==> config.mk <==
export PLATFORM = asap7
export DESIGN_NAME = pipe_hazard_ctrl
export DESIGN_NICKNAME = d
export VERILOG_FILES = /design/src/rtl/pipe_hazard_ctrl_pkg.sv /design/src/rtl/pipe_hazard_ctrl_sat_counter.sv /design/src/rtl/pipe_hazard_ctrl.sv
export SDC_FILE = /design/constraint.sdc
export NUM_CORES = 1
export LEC_CHECK = 0
export ABC_CLOCK_PERIOD_IN_PS = 690
export BUFFER_PORTS_ARGS = -buffer_cell BUFx2_ASAP7_75t_R
export CORE_MARGIN = 0.75
export CORE_UTILIZATION = 40
export CORNER = TC
export CTS_BUF_LIST = BUFx8_ASAP7_75t_R
export DETAILED_ROUTE_END_ITERATION = 7
export PLACE_DENSITY = 0.66
export SYNTH_ARGS = -nofsm -noshare
export SYNTH_HDL_FRONTEND = slang
export SYNTH_SLANG_ARGS = --single-unit
export TNS_END_PERCENT = 50
==> constraint.sdc <==
# times in ps, capacitances in fF
create_clock -name clk -period 690 [get_ports clk]
set_clock_uncertainty 10 [all_clocks]
set_input_delay 34.5 -clock clk [delete_from_list [all_inputs] [get_ports clk]]
set_output_delay 34.5 -clock clk [all_outputs]
set_load 5 [all_outputs]
==> src/rtl/pipe_hazard_ctrl_pkg.sv <==
// pipe_hazard_ctrl_pkg: shared core constants for opcodes, instruction fields and hazard FSM states.
package pipe_hazard_ctrl_pkg;
    localparam logic [6:0] OP_REG = 7'b0110011;
    localparam logic [6:0] OP_LW  = 7'b0000011;
    localparam logic [6:0] OP_SW  = 7'b0100011;
    localparam logic [6:0] OP_B   = 7'b1100011;
    localparam int OPC_LSB = 0;
    localparam int RD_LSB  = 7;
    localparam int RS1_LSB = 15;
    localparam int RS2_LSB = 20;
    localparam logic [1:0] ST_RUN   = 2'd0;
    localparam logic [1:0] ST_STALL = 2'd1;
    localparam logic [1:0] ST_FLUSH = 2'd2;

    function automatic logic [6:0] opcode(input logic [31:0] ir);
        return ir[OPC_LSB +: 7];
    endfunction

    function automatic logic [4:0] rd_f(input logic [31:0] ir);
        return ir[RD_LSB +: 5];
    endfunction

    function automatic logic [4:0] rs1_f(input logic [31:0] ir);
        return ir[RS1_LSB +: 5];
    endfunction

    function automatic logic [4:0] rs2_f(input logic [31:0] ir);
        return ir[RS2_LSB +: 5];
    endfunction
endpackage

==> src/rtl/pipe_hazard_ctrl_sat_counter.sv <==
// sat_counter: event counter that sticks at all-ones instead of wrapping.
module sat_counter #(
    parameter int width = 16
) (
    input  logic             clk,
    input  logic             rst,
    input  logic             inc,
    output logic [width-1:0] count
);
    always_ff @(posedge clk)
        count <= rst ? '0 : (inc && !(&count)) ? count + 1'b1 : count;
endmodule

==> src/rtl/pipe_hazard_ctrl.sv <==
// pipe_hazard_ctrl: load-use stall and mispredict flush control for a 5-stage pipeline.
// Outputs are Mealy: priority reset > mem_wait > EX_mispredict > load-use hazard.
module pipe_hazard_ctrl
    import pipe_hazard_ctrl_pkg::*;
#(
    parameter int CNT_W = 16
) (
    input  logic             clk,
    input  logic             rst,
    input  logic [31:0]      IF_ID_IR,
    input  logic [31:0]      ID_EX_IR,
    input  logic             EX_mispredict,
    input  logic             mem_wait,
    output logic             PC_write,
    output logic             IF_ID_write,
    output logic             IF_ID_flush,
    output logic             ID_EX_bubble,
    output logic [CNT_W-1:0] lu_cnt,
    output logic [CNT_W-1:0] flush_cnt,
    output logic [1:0]       state
);
    logic [1:0] cur;
    logic [1:0] next;
    logic [3:0] ctl;
    logic       hz;

    function automatic logic load_use(input logic [31:0] ex, input logic [31:0] id);
        logic [6:0] op;
        logic       use1;
        logic       use2;
        op   = opcode(id);
        use1 = op == OP_REG || op == OP_LW || op == OP_SW || op == OP_B;
        use2 = op == OP_REG || op == OP_SW || op == OP_B;
        return opcode(ex) == OP_LW && rd_f(ex) != 5'd0 &&
               ((use1 && rd_f(ex) == rs1_f(id)) || (use2 && rd_f(ex) == rs2_f(id)));
    endfunction

    always_comb begin
        cur  = (state == ST_STALL || state == ST_FLUSH) ? state : ST_RUN;
        hz   = cur == ST_RUN && load_use(ID_EX_IR, IF_ID_IR);
        ctl  = rst           ? 4'b0011 :
               mem_wait      ? 4'b0000 :
               EX_mispredict ? 4'b1111 :
               hz            ? 4'b0001 :
               cur == ST_FLUSH ? 4'b1101 : 4'b1100;
        next = mem_wait ? state : EX_mispredict ? ST_FLUSH : hz ? ST_STALL : ST_RUN;
    end

    assign {PC_write, IF_ID_write, IF_ID_flush, ID_EX_bubble} = ctl;

    always_ff @(posedge clk)
        state <= rst ? ST_RUN : next;

    sat_counter #(.width(CNT_W)) u_lu (
        .clk  (clk),
        .rst  (rst),
        .inc  (!mem_wait && !EX_mispredict && hz),
        .count(lu_cnt)
    );

    sat_counter #(.width(CNT_W)) u_flush (
        .clk  (clk),
        .rst  (rst),
        .inc  (!mem_wait && EX_mispredict),
        .count(flush_cnt)
    );
endmodule

==> impl_metrics.tcl, run 1 <==
set metrics [dict create \
    max_freq_ghz 2.99 \
    row_count 31 \
    final_nets 380 \
    drv_cap 0 \
    wl_per_cell_um 1.45 \
    crit_path_end_kind "primary output" \
    path_buf_inv 1 \
    clkLatencyLatePin_ps 48 \
    ys_top_cells_by_count "INVx1, DFFHQNx1, NAND2x1, XNOR2x2, AND3x1" \
    setup_viol 0 \
    num_antenna_cells 0 \
    syn_nets 309 \
    via_count 2208 \
    grt_max_degree 25 \
    grt_pass1_vias 2224 \
    synth_top_area_cell "DFFHQNx1" \
    die_h_um 10.0 \
    outcome "complete, no violations" \
    cts_buffer_depth 2 \
    synth_seq_area_share 0.339 \
    fin_crit_sh 0.484 \
    power.density_nw_per_um2 3370 \
    wl_m2_um 219 \
    areaGrowthSynthToFinish_pct 25.7 \
    cts_tree "done" \
    start_kind "register" \
    arrival_ps 289 \
    fin_crit_ps 334 \
    hold_violations 0 \
    drt_first_pass_iters 2 \
    slew_headroom 0.435 \
    cts_max_level 2 \
    synth-async-reset-ratio 0 \
    drt-total-wl_um 545 \
    critical-path-top-delay-family "simple AND/OR/NAND/NOR gates" \
    synth_warnings 1 \
    die_area_um2 101 \
    drtIter0Drc 47 \
    pin_count 106 \
    drc 0 \
    slowest_delay_ps 67 \
    clock_sinks 34 \
    synthCells 241 \
    die_x_um 10.0 \
    grt_remaining_overflow 0 \
    rsz0062_at_grt "no" \
    vias_per_cell 5.89 \
    crit_fanout 4 \
    path_class "register to primary output" \
    setup_tns_ps 0 \
    cts_buffers 5 \
    vdd_drop_max_mv 0.846 \
    synth_top_area_frac 0.339 \
    cts-root-buf "BUFx8" \
    worstPathRequired_ps 646 \
    yosys_register_bits 34 \
    clkTransAtPathRegs_ps 16 \
    core_area_um2 71.4 \
    dr_wl_m4_um 51 \
    synth_flop_cell "DFFHQNx1" \
    place_hpwl_um 435 \
    portBuffers 70 \
    layout-drive-gt1-share 0.435 \
    synthDistinctLibCells 32 \
    path_cells "XNOR2x2 > AND5x1 > NAND2x1 > OA21x2 > AND2x2 > BUFx2" \
    synthesis.area_um2 29.2 \
    setup_ws_ps 356 \
    grt_pass1_wl_um 921 \
    gp_congestion 0.524 \
    synth.area.top_cells "DFFHQNx1, XNOR2x2, INVx1" \
    cts-resized-gates 0 \
    initial_core_util 0.409 \
    synth_most_common_cell "INVx1" \
    hold_class "input port to register" \
    ant_nets 0 \
    grt_use_total 0.0695 \
    tightest_slew_ps 181 \
    leakagePower_nw 34.3 \
    routed-wl-m3_um 248 \
    slowest_stage "DFFHQNx1" \
    post-place-ws_ps 356 \
    synthesis.area_per_instance_um2 0.121 \
    drv_slew 0 \
]
[worst min-delay path, stage by stage]
cell      delay, ps
BUFx2            20
NOR2x1           15
AOI211x1         11
[layer usage]
metal / vias up / global-route usage / part of all wire
M7: - / 0 / 0
M6: 0 / 0 / 0
M5: 0 / 0.0277 / 0.050
M4: 30 / 0.0368 / 0.094
M3: 100 / 0.136 / 0.46
M2: 1141 / 0.140 / 0.40
M1: 937 / - / -
[per-stage QoR]
step	cells	power, W	area (µm²)	hold slack, ps	utilization
after floorplan	241	0.0000705	29.2	27.2	-
after global placement	366	0.0000758	35.5	46.5	0.498
after detailed placement	366	0.0000760	35.5	47.3	0.498
after CTS	375	0.000125	36.7	8.97	0.514
after global routing	375	0.000127	36.7	11.2	0.514
final	375	0.000124	36.7	10.0	0.514
[state kept, by name (all words and copies together), names as in the netlist]
signal / count
u_flush.count: 16
u_lu.count: 16
state: 2
[timing repair]
action / CTS / global route
setup buffers: 0 / 0
hold buffers: 1 / 0
endpoints found under the hold margin: 2 / 0
[final timing paths]
check | startpoint | endpoint | slack, ps | cells after the start
hold reg to reg | u_flush.count[3]$_SDFFE_PP0P_ | u_flush.count[3]$_SDFFE_PP0P_ | 48 | 1
setup / recovery | state[1]$_SDFFE_PP0N_ | IF_ID_write | 356 | 6
hold / removal | EX_mispredict | state[1]$_SDFFE_PP0N_ | 10 | 3
setup reg to reg | u_flush.count[0]$_SDFFE_PP0P_ | u_flush.count[6]$_SDFFE_PP0P_ | 357 | 6
[cells by family (layout without fill, tap and decap cells)]
kind of cell / count (synthesis) / after routing / synth area share
and+or+nand+nor: 105 / 105 / 0.349
buffers and inverters: 53 / 125 / 0.0893
DFF: 34 / 34 / 0.339
AOI/OAI and AO/OA: 29 / 29 / 0.113
xor gates and xnor gates: 19 / 19 / 0.105
adders and majority gates: 1 / 1 / 0.00449
[report_power, final]
| group | total (W) | switching (W) | internal (W) | leakage [nW] |
|---|---|---|---|---|
| clock | 0.0000498 | 0.0000231 | 0.0000266 | 1.48 |
| sequential | 0.0000595 | 0.000000547 | 0.0000590 | 7.45 |
| combinational | 0.0000146 | 0.00000705 | 0.00000747 | 25.4 |
[area by class of cell]
type	count	area, µm²
Fill cell	422	34.7
Multi-Input combinational cell	154	16.7
Sequential cell	34	9.91
Timing Repair Buffer	71	5.18
Inverter	46	2.01
Tap cell	62	1.81
Clock buffer	5	0.875
Clock inverter	3	0.248
[placed cells by master, fill, tap and decap left out, drive strengths merged]
cell,count
OA21,5
DFFHQN,34
OAI21,4
OR3,10
NAND2,17
OR5,3
OR2,9
AO33,1
NOR2,11
AND3,18
AOI211,3
OR4,11
MAJ,1
AND5,5
AO21,7
INV,49
BUF,76
OA211,2
AND2,12
AOI21,7
AND4,9
XNOR2,19
Note: power is estimated with default switching activity, not from simulation.
==> run 2, diff against run 1 <==
ABC_CLOCK_PERIOD_IN_PS = 317   (was 690)
clock period = 317 ps   (was 690 ps; I/O delays follow)
==> run 2 against run 1 <==
Effect of this change:
- core utilization is 4.1 points higher
- global-route usage grew 0.40 points
- clock-buffer cell count did not move
- critical endpoint unchanged
- largest cell class unchanged
- highest routed layer unchanged
==> impl_metrics.tcl, run 2 (synthesized netlist as in run 1, its figures left out) <==
set metrics [dict create \
    drv_cap 0 \
    hold_ws_ps 3.50 \
    vdd_drop_max_mv 1.84 \
    grt_remaining_overflow 0 \
    grt_max_degree 16 \
    hold_violations 0 \
    cts-root-buf "BUFx8" \
    die_x_um 10.0 \
    areaGrowthSynthToFinish_pct 35.6 \
    clock_sinks 34 \
    slew_headroom 0.633 \
    drc 0 \
    cts-resized-gates 0 \
    grt_use_total 0.0735 \
    final_cell_mix "BUFx2, INVx1, DFFHQNx1" \
    num_antenna_cells 0 \
    final_nets 413 \
    worstPathRequired_ps 291 \
    setup_viol 0 \
    max_freq_ghz 3.22 \
    cts_buffers 5 \
    layout-drive-gt1-share 0.488 \
    outcome "complete, no violations" \
    fin_crit_ps 311 \
    grt_pass1_vias 2351 \
    rsz0062_at_grt "yes" \
    ant_nets 0 \
    drtIter0Drc 51 \
    drv_slew 0 \
    setup_ws_ps 6.11 \
    clkLatencyLatePin_ps 48 \
    portBuffers 70 \
    path_class "register to primary output" \
    arrival_ps 285 \
    row_count 31 \
    start_kind "register" \
    vias_per_cell 5.74 \
    drt_first_pass_iters 2 \
    power.density_nw_per_um2 6880 \
    die_h_um 10.0 \
    core_area_um2 71.4 \
    tightest_slew_ps 117 \
    design_area_um2 39.6 \
    grt_pass1_wl_um 961 \
    cts_buffer_depth 2 \
    via_count 2342 \
    initial_core_util 0.409 \
    reg2reg_from "u_flush.count[3]$_SDFFE_PP0P_" \
    cts_tree "done" \
    gp_congestion 0.535 \
    pin_count 106 \
    min_from "rst" \
    top_regs "u_flush.count: 16 flops, u_lu.count: 16 flops, state: 2 flops" \
    leakagePower_nw 40.3 \
    crit_path_end_kind "primary output" \
    post-place-ws_ps 12.7 \
    crit_fanout 4 \
    wl_per_cell_um 1.40 \
    crit_start "state[1]$_SDFFE_PP0N_" \
    place_hpwl_um 465 \
    drt-total-wl_um 571 \
    clkTransAtPathRegs_ps 17 \
    layout_commonest_cell "BUFx2" \
    cts_max_level 2 \
    dpl_cell_area_um2 38.0 \
    fin_crit_sh 0.981 \
    die_area_um2 101 \
    hold_class "input port to register" \
]
==> run 2: layout make-up <==
type	count	area (µm²)
clock inverter	3	0.248
multi-input combinational	154	16.7
clock buffer	5	0.875
timing repair buffer	104	8.08
fill	431	31.8
inverter	46	2.01
sequential	34	9.91
tap	62	1.81
==> run 2: power by group <==
part	total (W)	leakage [nW]	switching, W	internal [W]
Clock	0.000108	1.48	0.0000502	0.0000580
Sequential	0.000129	7.45	0.000000768	0.000128
Combinational	0.0000357	31.4	0.0000166	0.0000191
Total	0.000273	40.3	0.0000675	0.000205
==> run 2: critical path, cell delays in order (launching register included) <==
cell and delay, ps:
DFFHQNx1 64, XNOR2x2 36, AND5x1 43, NAND2x1 15, OA21x2 28, AND2x2 22, BUFx2 28
==> run 2: layer usage <==
layer	GRT usage	wire, µm	vias up
M1	-	-	1004
M2	0.147	223	1198
M3	0.146	269	109
M4	0.0380	52	31
M5	0.0290	25	0
M6	0	0	0
M7	0	0	-
==> run 2: worst paths after layout <==
check	end	slack [ps]	depth (start not counted)
hold / removal	u_lu.count[15]$_SDFFE_PP0P_	4	3
hold reg to reg	u_flush.count[15]$_SDFFE_PP0P_	48	1
setup / recovery	IF_ID_write	6	6
setup reg to reg	u_flush.count[6]$_SDFFE_PP0P_	13	7
==> run 2: repair_timing <==
| action | 4_1_cts | 5_1_grt |
|---|---|---|
| hold buffers | 4 | 0 |
| endpoints found under the hold margin | 2 | 0 |
| setup endpoints to repair | 0 | 2 |
| setup buffers | 0 | 3 |
==> run 2: stage by stage <==
| step | setup TNS, ps | cells | power, W | utilization |
|---|---|---|---|---|
| after CTS | 0 | 405 | 0.000273 | 0.551 |
| after floorplan | 0 | 241 | 0.000153 | - |
| final | 0 | 408 | 0.000273 | 0.555 |
| after global routing | -3.07 | 408 | 0.000280 | 0.555 |
| after detailed placement | 0 | 393 | 0.000167 | 0.532 |
| after global placement | 0 | 393 | 0.000167 | 0.532 |
==> run 3, diff against run 2 <==
CTS_BUF_LIST = unset   (was BUFx8_ASAP7_75t_R)
==> run 3 against run 2 <==
Effect of this change:
- sequential power hardly changed
- non-clock buffer count rose by 2
- register-to-register slack about the same
==> impl_metrics.tcl, run 3 (synthesized netlist as in run 1, its figures left out) <==
set metrics [dict create \
    outcome "complete, no violations" \
    drtIter0Drc 39 \
    pin_count 106 \
    place_hpwl_um 465 \
    p_switching_w 0.0000662 \
    grt_max_degree 16 \
    clkTransAtPathRegs_ps 37 \
    grt_use_total 0.0730 \
    crit_start "state[0]$_SDFFE_PP0N_" \
    initial_core_util 0.409 \
    setup_viol 0 \
    portBuffers 70 \
    fin_crit_ps 308 \
    crit_path_end_kind "primary output" \
    cts_tree "done" \
    areaGrowthSynthToFinish_pct 38.1 \
    row_count 31 \
    arrival_ps 282 \
    hold_class "input port to register" \
    fin_crit_sh 0.973 \
    dr_wl_m4_um 55 \
    layout_commonest_cell "BUFx2" \
    start_kind "register" \
    cts-root-buf "BUFx2" \
    intPower_w 0.000226 \
    wl_per_cell_um 1.40 \
    reg2reg_from "u_lu.count[2]$_SDFFE_PP0P_" \
    cp-endpoint "IF_ID_write" \
    gp_congestion 0.535 \
    grt_remaining_overflow 0 \
    drc 0 \
    cts_max_level 2 \
    hold_violations 0 \
    path_cells "XNOR2x2 > AND5x2 > NAND2x1 > OA21x2 > AND2x4 > BUFx6f" \
    via_count 2360 \
    swShare 0.226 \
    grt_pass1_vias 2384 \
    max_freq_ghz 3.24 \
    vias_per_cell 5.76 \
    slowest_delay_ps 66 \
    die_area_um2 101 \
    final_cells 410 \
    clkLatencyLatePin_ps 53 \
    cts_buffer_depth 2 \
    power.density_nw_per_um2 7250 \
    vdd_drop_max_mv 2.99 \
    reg2reg_depth 6 \
    rsz0062_at_grt "no" \
    rr_endpoint "u_lu.count[12]$_SDFFE_PP0P_" \
    fill_cells 427 \
    grt_pass1_wl_um 966 \
    final_nets 415 \
    num_antenna_cells 0 \
    die_x_um 10.0 \
    ant_nets 0 \
    drt-total-wl_um 576 \
    wl_m2_um 221 \
    drv_slew 0 \
    clock_sinks 34 \
    pwr-share-comb 0.127 \
    path_class "register to primary output" \
    top_regs "u_flush.count: 16 flops, u_lu.count: 16 flops, state: 2 flops" \
    drv_cap 0 \
    setup_tns_ps 0 \
    crit_fanout 3 \
    slowest_stage "DFFHQNx1" \
    tightest_slew_ps 122 \
    worstPathRequired_ps 291 \
    leakagePower_nw 41.3 \
    final_cell_mix "BUFx2, INVx1, DFFHQNx1" \
    cts_buffers 5 \
    dp_cells 393 \
    layout-drive-gt1-share 0.494 \
    p_clk_frac 0.438 \
    core_area_um2 71.4 \
    hold_depth 4 \
    power_frac_seq 0.435 \
    die_h_um 10.0 \
    routed-wl-m3_um 275 \
    drt_first_pass_iters 4 \
    slew_headroom 0.619 \
    r2r_slack_ps 12 \
]
## run 3: final cells by class
type                    count  area (µm²)  share of cell area
clock inverters             1      0.0729             0.00181
well taps                  62        1.81              0.0448
inverters                  46        2.01              0.0499
clock buffers               7        1.24              0.0307
repair buffers            106        8.37               0.207
multi-input cells         154        16.9               0.420
flip-flops and latches     34        9.91               0.246
## run 3: what timing repair did
| action | in CTS | in global routing |
|---|---|---|
| gates resized for setup | 7 | 1 |
| setup endpoints to repair | 2 | 2 |
| pin swaps | 2 | 3 |
| hold buffers | 6 | 0 |
| setup buffers | 1 | 2 |
| endpoints found under the hold margin | 6 | 0 |
## run 3: stage by stage
| stage | setup WS, ps | area [µm²] | util | hold WS, ps | power [W] |
|---|---|---|---|---|---|
| 3_5_place_dp | 12.7 | 38.0 | 0.532 | 32.6 | 0.000167 |
| 6_report | 8.71 | 40.4 | 0.565 | 6.54 | 0.000293 |
| 2_1_floorplan | 1.87 | 29.2 | - | 8.57 | 0.000153 |
| 3_3_place_gp | 14.7 | 38.0 | 0.532 | 31.7 | 0.000167 |
| 5_1_grt | 0.534 | 40.4 | 0.565 | 7.49 | 0.000298 |
| 4_1_cts | 2.92 | 40.0 | 0.560 | 5.11 | 0.000293 |
## run 3: worst max-delay path, delay by kind of cell, from the launching register on
| family | cells | cell delay [ps] |
|---|---|---|
| compound gates | 1 | 28 |
| xor+xnor | 1 | 36 |
| buf+inv | 1 | 20 |
| flops | 1 | 66 |
| simple gates | 3 | 76 |
## run 3: power groups by stage
| stage | combinational [W] | sequential [W] | clock [W] |
|---|---|---|---|
| floorplan | 0.0000198 | 0.000134 | 0 |
| detailed placement | 0.0000337 | 0.000133 | 0 |
| CTS | 0.0000365 | 0.000127 | 0.000129 |
| global placement | 0.0000334 | 0.000133 | 0 |
| finish | 0.0000372 | 0.000127 | 0.000128 |
| global route | 0.0000391 | 0.000127 | 0.000132 |
## run 3: worst min-delay path by stage
stage | slack (ps) | endpoint | start
4_1_cts | 5 | u_flush.count[11]$_SDFFE_PP0P_ | rst
3_5_place_dp | 33 | state[0]$_SDFFE_PP0N_ | mem_wait
3_3_place_gp | 32 | state[0]$_SDFFE_PP0N_ | mem_wait
6_report | 7 | u_lu.count[15]$_SDFFE_PP0P_ | rst
2_1_floorplan | 9 | state[0]$_SDFFE_PP0N_ | mem_wait
5_1_grt | 7 | u_flush.count[15]$_SDFFE_PP0P_ | rst
## run 3: routing by layer
metal | vias up | global-route usage | share of wire
M7 | - | 0 | 0
M6 | 0 | 0 | 0
M5 | 0 | 0.0247 | 0.040
M4 | 31 | 0.0368 | 0.095
M3 | 126 | 0.148 | 0.48
M2 | 1195 | 0.146 | 0.38
M1 | 1008 | - | -
